===== config.mk =====
export PLATFORM = ihp-sg13g2
export DESIGN_NAME = pc_call_stack
export DESIGN_NICKNAME = d
export VERILOG_FILES = /design/src/rtl/pc_call_stack.sv
export SDC_FILE = /design/constraint.sdc
export NUM_CORES = 1
export LEC_CHECK = 0
export BUFFER_PORTS_ARGS = -buffer_cell sg13g2_buf_2
export CORE_UTILIZATION = 30
export DETAILED_ROUTE_END_ITERATION = 8
export PLACE_DENSITY = 0.48
export SKIP_CTS_REPAIR_TIMING = 1
export SLEW_MARGIN = 20
export SYNTH_ARGS = -nofsm -noshare
export SYNTH_HDL_FRONTEND = slang
export SYNTH_SLANG_ARGS = --single-unit

===== constraint.sdc =====
create_clock -name clk -period 1.2 [get_ports clk]
set_clock_uncertainty 0.05 [all_clocks]
set_input_delay 0.3 -clock clk [delete_from_list [all_inputs] [get_ports clk]]
set_output_delay 0.3 -clock clk [all_outputs]
set_load 0.02 [all_outputs]

===== src/rtl/pc_call_stack.sv =====
// pc_call_stack: Hack CPU program counter with stall enable, call/return and
// an on-chip return-address stack (RAS). out drives the instruction ROM address.
module pc_call_stack #(
    parameter  int WIDTH    = 15,
    parameter  int DEPTH    = 8,
    parameter  bit OVF_WRAP = 1'b0,
    localparam int DW       = $clog2(DEPTH + 1)
) (
    input  logic             clk,
    input  logic             reset,
    input  logic             en,
    input  logic             load,
    input  logic             call,
    input  logic             ret,
    input  logic [WIDTH-1:0] in,
    output logic [WIDTH-1:0] out,
    output logic [DW-1:0]    depth,
    output logic             full,
    output logic             empty,
    output logic             stack_err
);

    localparam int             PW      = $clog2(DEPTH);
    localparam logic [DW-1:0]  DEPTH_V = DW'(DEPTH);
    localparam logic [PW-1:0]  TOP_MAX = PW'(DEPTH - 1);

    logic [WIDTH-1:0] ras [DEPTH];
    logic [PW-1:0]    top;        // next free slot; top-1 is the most recent entry
    logic [DW-1:0]    cnt;
    logic [WIDTH-1:0] pc_inc;
    logic [PW-1:0]    ptr_up;
    logic [PW-1:0]    ptr_dn;
    logic             do_push;

    // Pointer arithmetic is modulo DEPTH, which need not be a power of two.
    always_comb begin
        pc_inc  = out + WIDTH'(1);
        ptr_up  = (top == TOP_MAX) ? '0 : top + PW'(1);
        ptr_dn  = (top == '0) ? TOP_MAX : top - PW'(1);
        depth   = cnt;
        full    = (cnt == DEPTH_V);
        empty   = (cnt == '0);
        // A tail call (ret&call) never touches the stack; a full stack only
        // accepts the push when it is allowed to overwrite the oldest entry.
        do_push = en && call && !ret && (!full || OVF_WRAP);
    end

    // RAS storage: contents are don't-care after reset, so no reset here.
    always_ff @(posedge clk) begin
        if (reset && do_push)
            ras[top] <= pc_inc;
    end

    // PC, stack pointer, depth and sticky error update.
    always_ff @(posedge clk) begin
        if (!reset) begin
            out       <= '0;
            top       <= '0;
            cnt       <= '0;
            stack_err <= 1'b0;
        end else if (en) begin
            if (ret && call) begin
                out <= in;
            end else if (ret) begin
                if (!empty) begin
                    out <= ras[ptr_dn];
                    top <= ptr_dn;
                    cnt <= cnt - DW'(1);
                end else begin
                    out       <= pc_inc;
                    stack_err <= 1'b1;
                end
            end else if (call) begin
                out <= in;
                if (!full) begin
                    top <= ptr_up;
                    cnt <= cnt + DW'(1);
                end else if (OVF_WRAP) begin
                    top <= ptr_up;  // overwrite oldest, depth stays at DEPTH
                end else begin
                    stack_err <= 1'b1;
                end
            end else if (load) begin
                out <= in;
            end else begin
                out <= pc_inc;
            end
        end
    end

endmodule


### Word level (Yosys, flattened, before mapping)

Memories as Yosys holds them, arrays and structs flattened.
Cells that the tools add are included.

* add/sub/neg operators: 5
* multiply operators: 0
* div/mod/pow operators: 0
* $lt $le $gt $ge: 0
* eq/ne operators: 5
* shifts and indexed selects: 0
* multiplexer cells: 21
* bitwise logic cells: 1
* reduce and logical (&&, ||, !) cells: 13

Operators by type and width (number)
* $mux 15: 5
* $mux 3: 6
* $mux 4: 4
* $add 15x1->15 const B: 1
* $reduce_and 5->1: 2
* $mux 1: 6
* $logic_and 1x1->1: 5
* $add 4x1->4 const B: 1
* $eq 4x4->1 const B: 1
* $logic_not 4->1: 1
* $ne 2x2->1 const B: 2
* $reduce_bool 2->1: 2
* $sub 4x1->4 const B: 1
* $add 3x1->3 const B: 1
* $eq 3x3->1 const B: 1
* $logic_not 3->1: 1
* $sub 3x1->3 const B: 1
* $logic_not 1->1: 2
* $ne 2x1->1 const B: 1
* $not 1->1: 1

* bits in registers: 23
* latch bits: 0
* memory bits (writable): 120
* memory bits (read-only): 0
* input port bits: 21
* word-level logic and storage cells: 50
* memories: 1

Memory list
* ras: depth 8, width 15, read ports 1, clocked after memory_dff 0, wr ports 1, RTL line 27 `logic [WIDTH-1:0] ras [DEPTH];`

### Longest topological paths before layout

Gate-level depths: netlist of the first run.

* depth in word-level cells: 6
* mapped depth: 8
* gate-level depth less buffers: 5

### Least setup slack after synthesis of the first run

Ideal clock, no wire load.

* path kind: register to register
* start: reg out[1]
* end: mem ras[1][14]
* arrival: 1223 ps
* required time: 1019 ps
* setup slack: -204 ps
* cell stages (with the launch flop): 7
* buffers on the path: 1
* cells stage by stage: dfrbpq_1 > buf_8 > nand4_1 > nor4_2 > nand2_2 > xor2_1 > o21ai_1

* cells in the longest elaborated chain, start to end: 1

RTL lines
* from (decl): RTL line 16 `output logic [WIDTH-1:0] out,`
* from (signal assigned): RTL line 63 `out <= in;`
* from (signal assigned): RTL line 66 `out <= ras[ptr_dn];`
* from (signal assigned): RTL line 70 `out <= pc_inc;`
* $add 15x1->15: RTL line 37 `pc_inc = out + WIDTH'(1);`
* to (decl): RTL line 27

No other way between the ends.

### Worst setup path in the final report of the first run

* start: reg cnt[0] (netlist: depth[0])
* end: out full

* cells in the longest elaborated chain, start to end: 1

RTL lines
* from (decl): RTL line 29 `logic [DW-1:0] cnt;`
* from (signal assigned): RTL line 68 `cnt <= cnt - DW'(1);`
* from (signal assigned): RTL line 77 `cnt <= cnt + DW'(1);`
* $eq 4x4->1: RTL line 41 `full = (cnt == DEPTH_V);`
* to (decl): RTL line 18 `output logic full,`

No other way between the ends.

==> results.md, run 1 <==
- After legalization and detailed placement, the total HPWL measured 22.02 mm.
- In this run, the number of DRC markers left after iteration 0 of detailed routing was 348.
- The number of distinct library cells after synthesis is 35.
- The worst flop-to-flop path endpoint is ras[6][6]$_DFFE_PP_.
- For this run, the number of Yosys warnings is 1.
- The first global-routing pass estimated 44.29 mm of wire.
- The total detailed-routing wirelength is 28.95 mm.
- The dominant register cell in the synthesized netlist is sg13g2_dfrbpq_1.
- Routability-driven placement finished with a final weighted congestion of 0.4812.
- The ratio of cells with drive above 1 in the final layout is 23.01%.
- The final critical path time including I/O delays and setup is about 1.4 ns.
- Dividing the detail-routed via count by the number of cells gives 5.534.
- The initialized floorplan defines 55 standard-cell rows.
- The run finished, with violations left.
- The overall fraction of global-route tracks in use is 6.396%.
- Excluding fillers, the count of instances in the completed layout stands at around 1100.
- The number of iterations in the first detailed-routing pass is 4.
- The die covers 60340 um^2.
- Yosys attributes the largest share of cell area to sg13g2_dfrbpq_1, sg13g2_o21ai_1, sg13g2_nand2_1.
- The total power of the final layout is 14.15 mW.
- The number of synthesized register bits is 143.
- The routed layout has ~6300 vias.
- Prior to clock tree synthesis, the placed netlist has a worst setup slack of -0.1774 ns.
- After synthesis the cells add up to between 10000 and 15000 um^2.
- The remaining antenna violation count is 0.
- At the pin with the least slew margin, the transition time is 0.2051 ns.
- The worst register-to-register path has a setup slack of -0.10 ns.
- The later pin in the worst-skew pair is clocked with a latency of 0.37 ns.
- The area overhead of the layout relative to synthesis is 41.52%.
- The well tap count is 0.
- TritonCTS built the clock tree.
- The top cell type by area accounts for 52.63% of the synthesized area.
- The number of antenna diodes in the final layout is 0.
- In the final routing, the length of wire on Metal2 measures around 15 mm.
- The area of combinational cells with multiple inputs is 5577 um^2.
- The signal on the critical path passes through buf_2, nor3_2, buf_2, and2_1, buf_8.
- VDD sags by at most approximately 26 mV.
- The number of clock buffers inserted by TritonCTS is 49.
- The number of global-route vias before repair came to 6527.
- The total power density per cell area is 751.3 nW/um^2.
- After detailed placement, the total cell area comes to 16300 um^2.
- Of the synthesized area, sequential elements account for 52.63%.
- The cell count of the worst reg-to-reg path is 8.
- In this run, the clock network consumes between 40 and 50% of the power.
- Measured along the y axis, the die boundary spans between 200 and 250 um.
- In this run the critical register-to-register path is launched from depth[0]$_SDFFE_PN0P_.
- The boundary pin count is 43.
- The layout net count is around 1200.
- The maximum buffer depth of the clock tree is 3.
- The element type at the critical path end is an output port.
- After routing, the total negative slack on setup checks comes to -6.273 ns.
- The switching fraction of total power is roughly 18%.
- The sum of overflow across all layers after global routing is 0.
- The average instance area after synthesis is between 15 and 20 um^2.
- Counting every instance in the synthesized netlist gives ~770.
- The post-route DRC violation count is 0.
- The number of endpoints failing setup at the final stage is 128.
- The number of cells after detailed placement is about 1100.
- The data arrival time of the critical path is about 1.1 ns.
- Counting every sink on the clock net gives around 140.
- The leakage power is 1691 nW.
- The number of filler cells placed in the layout is approximately 2600.
- The average detailed-routed wire length per instance is 25.32 um.
- Per report_power, the sequential group accounts for about half of the total.
- Entering global routing, the biggest net connects 17 pins.
- The highest attainable clock frequency is between 700 and 800 MHz.
- Max-cap violations in this run came to 0.
- After layout, the worst setup slack is -0.1958 ns.
- The count of final hold-check violations is 0.
- The register area is 7034 um^2.
- The tree is rooted in a sg13g2_buf_8.
- The H-tree depth is 5.
- In this run the worst path has a maximum fanout of 4.
- The synthesized design spends more area on one cell type than any other, namely sg13g2_dfrbpq_1.
- The critical path ends at full.
- Port buffering added 42 buffers.
- STA puts the critical path data required time at 0.85 ns.
- The wire length on Metal4 is between 400 and 500 um.
- The initial antenna violation count is 0.
- The worst hold path belongs to the class input port to flip-flop.
- The die extent in x is 245.6 um.
- The number of max-slew violations in the final report came to 0.
- Summing all non-filler instances in the final layout gives an area of 18840 um^2.
- The Metal3 routed wirelength is 13.43 mm.
- The number of max-fanout violations in the final report came to 1.
- The cell internal power dissipation is between 10 and 15 mW.
- The total area inside the core boundary comes to 43710 um^2.
- Clock-pin slew was measured on the worst setup and hold paths at approximately 0.030 ns.
- The final reports fail on max-fanout violations, negative setup slack.
- The net switching power is 2.595 mW.
- The initial utilization of the core area, before any placement, comes to 30.45%.
- The kind of launch point of the worst setup path is a flip-flop.
- The setup path with the least slack is of type flip-flop to output port.
- In this design, the stage delay of the slowest critical-path cell is roughly 0.18 ns.
- The part of the total power dissipated in combinational logic is approximately a tenth.
- Setup repair after global routing could not meet its margin everywhere.
- The worst relative slew slack is 91.82%.
- The dominant cell type by count on the critical path is sg13g2_buf_2.
- After layout, the worst path uses 116.3% of the clock period.
- Tracing the worst setup path back leads to its startpoint at depth[0]$_SDFFE_PN0P_.
- For this design, the slowest cell found on the critical path is sg13g2_dfrbpq_2.
cells in the final DEF, fill, tap and decap left out, types with 3 or more instances in the layout:
| cell | netlist | final |
|---|---|---|
| sg13g2_nand3_1 | 6 | 6 |
| sg13g2_nor3_1 | 8 | 6 |
| sg13g2_tiehi | 1 | 143 |
| sg13g2_o21ai_1 | 160 | 160 |
| sg13g2_nand2b_1 | 15 | 15 |
| sg13g2_nor3_2 | 2 | 4 |
| sg13g2_buf_16 | 0 | 28 |
| sg13g2_buf_2 | 41 | 80 |
| sg13g2_dfrbpq_1 | 143 | 127 |
| sg13g2_a221oi_1 | 10 | 10 |
| sg13g2_nand3b_1 | 3 | 3 |
| sg13g2_a21o_1 | 3 | 3 |
| sg13g2_inv_2 | 0 | 3 |
| sg13g2_a21oi_1 | 16 | 14 |
| sg13g2_nor2_1 | 27 | 21 |
| sg13g2_nor4_2 | 2 | 4 |
| sg13g2_nor2b_1 | 6 | 5 |
| sg13g2_mux4_1 | 19 | 19 |
| sg13g2_mux2_2 | 0 | 4 |
| sg13g2_or2_1 | 5 | 5 |
| sg13g2_mux2_1 | 16 | 12 |
| sg13g2_nor2_2 | 1 | 7 |
| sg13g2_a21oi_2 | 1 | 3 |
| sg13g2_inv_1 | 19 | 31 |
| sg13g2_dfrbpq_2 | 0 | 16 |
| sg13g2_buf_8 | 3 | 90 |
| sg13g2_buf_1 | 34 | 81 |
| sg13g2_nand2_1 | 144 | 142 |
| sg13g2_nand2_2 | 1 | 3 |
| sg13g2_buf_4 | 1 | 20 |
| sg13g2_xor2_1 | 12 | 12 |
| sg13g2_a22oi_1 | 16 | 16 |
| sg13g2_xnor2_1 | 14 | 14 |
| sg13g2_nand4_1 | 18 | 18 |
| sg13g2_and2_1 | 13 | 13 |
metrics by stage:
| stage | hold WS (ns) | utilization (%) |
|---|---|---|
| 4_1_cts | 0.04843 | 40.93 |
| 6_report | 0.07132 | 43.10 |
| 2_1_floorplan | 0.2103 | - |
| 5_1_grt | 0.04958 | 43.10 |
| 3_3_place_gp | 0.2195 | 37.29 |
| 3_5_place_dp | 0.2233 | 37.29 |
how the worst min path moves through the flow:
stage,startpoint,end,slack [ns],cells past startpoint
after floorplan,ras[5][11]$_DFFE_PP_,ras[5][11]$_DFFE_PP_,0.21,2
after global placement,ras[1][13]$_DFFE_PP_,ras[1][13]$_DFFE_PP_,0.22,2
after detailed placement,ras[5][9]$_DFFE_PP_,ras[5][9]$_DFFE_PP_,0.22,2
after CTS,in[0],out[0]$_SDFFE_PN0P_,0.05,3
after global routing,in[0],out[0]$_SDFFE_PN0P_,0.05,3
final,in[0],out[0]$_SDFFE_PN0P_,0.07,3
power groups by stage:
stage                     clock network, mW  logic, mW  registers [mW]
final                                  5.80       1.39            6.96
after global routing                   6.10       1.51            6.98
after CTS                              5.86       1.25            6.96
after detailed placement                  0       1.24            7.01
after global placement                    0       1.24            7.01
after floorplan                           0      0.752            7.01
area by class of cell:
type	count	share of cell area, %
Sequential cell	143	37.34
Inverter	19	0.5779
Tie cell	143	5.510
Timing Repair Buffer	249	18.50
Multi-Input combinational cell	524	29.61
Clock buffer	50	8.024
Clock inverter	15	0.4334
synth_stat cells, types with 2 or more instances:
| cell type | n |
|---|---|
| sg13g2_xor2_1 | 12 |
| sg13g2_dfrbpq_1 | 143 |
| sg13g2_xnor2_1 | 14 |
| sg13g2_inv_1 | 19 |
| sg13g2_nor4_1 | 2 |
| sg13g2_or2_1 | 5 |
| sg13g2_a21oi_1 | 16 |
| sg13g2_nor3_2 | 2 |
| sg13g2_a21o_1 | 3 |
| sg13g2_buf_8 | 3 |
| sg13g2_buf_1 | 34 |
| sg13g2_mux2_1 | 16 |
| sg13g2_nand3_1 | 6 |
| sg13g2_nand2_1 | 144 |
| sg13g2_nand2b_1 | 15 |
| sg13g2_a221oi_1 | 10 |
| sg13g2_and2_1 | 13 |
| sg13g2_nand3b_1 | 3 |
| sg13g2_or3_1 | 2 |
| sg13g2_buf_2 | 41 |
| sg13g2_nor4_2 | 2 |
| sg13g2_o21ai_1 | 160 |
| sg13g2_a22oi_1 | 16 |
| sg13g2_nand4_1 | 18 |
| sg13g2_nor3_1 | 8 |
| sg13g2_nor2_1 | 27 |
| sg13g2_nor2b_1 | 6 |
| sg13g2_mux4_1 | 19 |
cells by family (layout without fill, tap and decap cells):
logic type	after synthesis	after routing	share of synthesized area, %
other cells	1	143	0.05453
compound gates	206	206	14.79
simple gates	257	257	16.00
flops	143	143	52.63
xor+xnor	26	26	2.835
mux	35	35	7.620
buf+inv	98	333	6.066
state kept, by name (all words and copies together), names as in the netlist:
signal and count:
depth 4, out 15, ras 120, stack_err 1, top 3
layer usage:
layer	part of all wire [%]	GRT usage, %	vias to the layer above
Metal3	46	10.99	69
Metal5	0	0	-
Metal2	52	14.96	2875
Metal1	-	-	3381
Metal4	1.5	0	0
critical path: cells and delay by family (launching register included):
family        cells  cell delay, ns
buf+inv           3            0.28
simple gates      2            0.22
flops             1            0.18
(Power assumes the default switching activity.)
==> run 2, diff against run 1 <==
==> constraint.sdc (replaced) <==
create_clock -name clk -period 1.2 [get_ports clk]
set_clock_uncertainty 0.05 [all_clocks]
set_input_delay 0.18 -clock clk [delete_from_list [all_inputs] [get_ports clk]]
set_output_delay 0.18 -clock clk [all_outputs]
set_load 0.02 [all_outputs]
==> run 2 against run 1 <==
- the flow still finishes with violations (max-fanout violations, negative setup slack)
- utilization rose by 0.19 points
- total power barely moved
- cell area rose by 0.43%
- die area did not move
- flip-flop and latch count did not move
- final cell count fell by 0.44%
- via count barely moved
- global-route usage rose by 0.098 points
- sequential power barely moved
- non-clock buffer count fell by 5
- worst setup slack improved by 0.14 ns
==> results.md, run 2 (synthesis gave the netlist of run 1 again) <==
- In the final design database the tool counted 1145 nets.
- The number of endpoints failing setup at the final stage is 50.
- The area of combinational cells with multiple inputs is 5621 um^2.
- The uppermost signal routing layer after detailed routing is Metal4.
- Registers take 7031 um^2.
- Setup repair after global routing could not meet its margin everywhere.
- In this run the number of H-tree levels came out at 5.
- The clock sink total is roughly 140.
- Once layout is complete, the utilization of the core stands at a little over two fifths.
- More flip-flops sit in one register than any other, and that register is ras.
- The number of flip-flops in the largest register is 120.
- The remaining antenna violation count is 0.
- The ratio of cells with drive above 1 in the final layout is 22.85%.
- The number of max-fanout violations in the final report is 1.
- The die extent in x is 245.6 um.
- The clock reaches the later pin of the worst-skew pair after 0.38 ns.
- By startpoint and endpoint, the worst setup path is classified as flip-flop to flip-flop.
- The die covers between 60000 and 70000 um^2.
- TritonCTS built the clock tree.
- The highest attainable clock frequency is 797.3 MHz.
- Max-cap violations in this run came to 0.
- The final worst setup slack is -0.05429 ns.
- The number of antenna diodes in the final layout is 0.
- For this block, the initial DRC count from the detailed router was 367.
- The well tap count is 0.
- The first global-routing pass estimated 44.89 mm of wire.
- The initial antenna violation count came to 0.
- After floorplanning, the core was divided into 55 placement rows.
- The element type at the critical path end is a flip-flop.
- The aggregate negative setup slack is -1.103 ns.
- The number of iterations in the first detailed-routing pass is 4.
- The setup check on the worst reg-to-reg path leaves a slack of -0.05 ns.
- The area overhead of the layout relative to synthesis is 42.13%.
- The wire length on Metal4 is 468 um.
- The measured slew at the worst slew-check pin is 0.2079 ns.
- Counting the buffers created by CTS gives 49.
- The leakage power is ~1700 nW.
- For this configuration, the core starts out at a cell density of 30.45%.
- The worst-case vdd ir drop is 15.51 mV.
- The Metal2 layer wirelength in the final routing is 15.42 mm.
- The die is 245.6 um tall.
- The overall fraction of global-route tracks in use is 6.494%.
- The area of the core is approximately 44000 um^2.
- Of all nets on the critical path, the largest fanout is 5.
- The total power density per cell area is 748.3 nW/um^2.
- The number of max-slew violations in the final report was 0.
- The required time of the critical path is 1.41 ns.
- The type of the worst min-delay path is input port to flip-flop.
- The hold slack is 0.02566 ns.
- In this run the cell area measured after placement is 16270 um^2.
- The total number of vias is 6327.
- The worst path uses 104.5% of the clock period.
- The kind of launch point of the worst setup path is a flip-flop.
- The number of filler cells placed in the layout is approximately 2700.
- The commonest non-fill, non-tap cell in the layout is sg13g2_o21ai_1.
- The count of final hold-check violations is 0.
- Summed over all layers, the global routing overflow is 0.
- The flow ran to the end, but the final reports show violations.
- The pin count of the biggest net entering global routing is 17.
- The number of global-route vias before repair is 6445.
- The clock passes through at most 3 buffers.
- The boundary pin count is 43.
- For the finished layout, the period the worst path requires is 1.254 ns.
- Data arrives at the worst endpoint at 1.46 ns.
- After legalization and detailed placement, the total HPWL measured around 22 mm.
- The total detailed-routing wirelength is roughly 30 mm.
- CTS placed an instance of sg13g2_buf_8 at the clock tree root.
- Leaving out fill and tap cells, the most frequent cells in the layout are sg13g2_o21ai_1, sg13g2_tiehi, sg13g2_nand2_1, sg13g2_dfrbpq_1, sg13g2_buf_8.
- Dividing the detail-routed wire length by the instance count gives 26.23 um.
- In the routed design, unresolved DRC markers number 0.
- The Metal3 routed wirelength is 13.97 mm.
- The final reports fail on max-fanout violations, negative setup slack.
- The clock-pin slew reported for the worst setup and hold paths after clock tree synthesis is 0.03 ns.
- The count of port buffers added during placement is 42.
- The congestion estimate from routability-driven global placement came to 0.4883.
- The worst relative slew slack is between 90% and 100%.
- The cell area after layout is 18920 um^2.
- The detailed-route vias per instance is 5.560.
[run 2: metrics by stage]
step	power [mW]	setup slack, ns	cells
2_1_floorplan	7.758	-0.1282	908
3_3_place_gp	8.251	-0.1350	1043
3_5_place_dp	8.254	-0.1020	1043
4_1_cts	14.05	-0.1265	1108
5_1_grt	14.60	-0.1582	1138
6_report	14.16	-0.05429	1138
[run 2: final cells by class]
| cell class | count | share of cell area [%] |
|---|---|---|
| sequential | 143 | 37.16 |
| multi-input combinational | 524 | 29.71 |
| timing repair buffer | 244 | 18.66 |
| clock buffer | 50 | 7.989 |
| tie | 143 | 5.486 |
| inverter | 19 | 0.5562 |
| clock inverter | 15 | 0.4316 |
[run 2: critical path, cell delays in order (launching register included)]
cell and delay (ns):
sg13g2_dfrbpq_2 0.20, sg13g2_buf_8 0.08, sg13g2_and4_1 0.19, sg13g2_buf_1 0.09, sg13g2_nand4_1 0.12, sg13g2_buf_1 0.11, sg13g2_xnor2_1 0.09, sg13g2_a221oi_1 0.14
sg13g2_o21ai_1 0.07
[run 2: where the power goes]
group	internal (mW)	total, mW	switching [mW]
combinational	0.706	1.40	0.692
sequential	6.86	6.97	0.112
clock	4.00	5.79	1.79
total	11.6	14.2	2.59
[run 2: path summary, 6_finish.rpt]
check	start	to	cells past startpoint
max	out[0]$_SDFFE_PN0P_	out[7]$_SDFFE_PN0P_	8
min reg2reg	ras[1][13]$_DFFE_PP_	ras[1][13]$_DFFE_PP_	2
max reg2reg	out[0]$_SDFFE_PN0P_	out[7]$_SDFFE_PN0P_	8
min	in[4]	out[4]$_SDFFE_PN0P_	3
[run 2: routing by layer]
metal   GRT usage [%]  vias up
Metal5              0        -
Metal4              0        0
Metal3          11.07       75
Metal2          15.31     2869
Metal1              -     3383
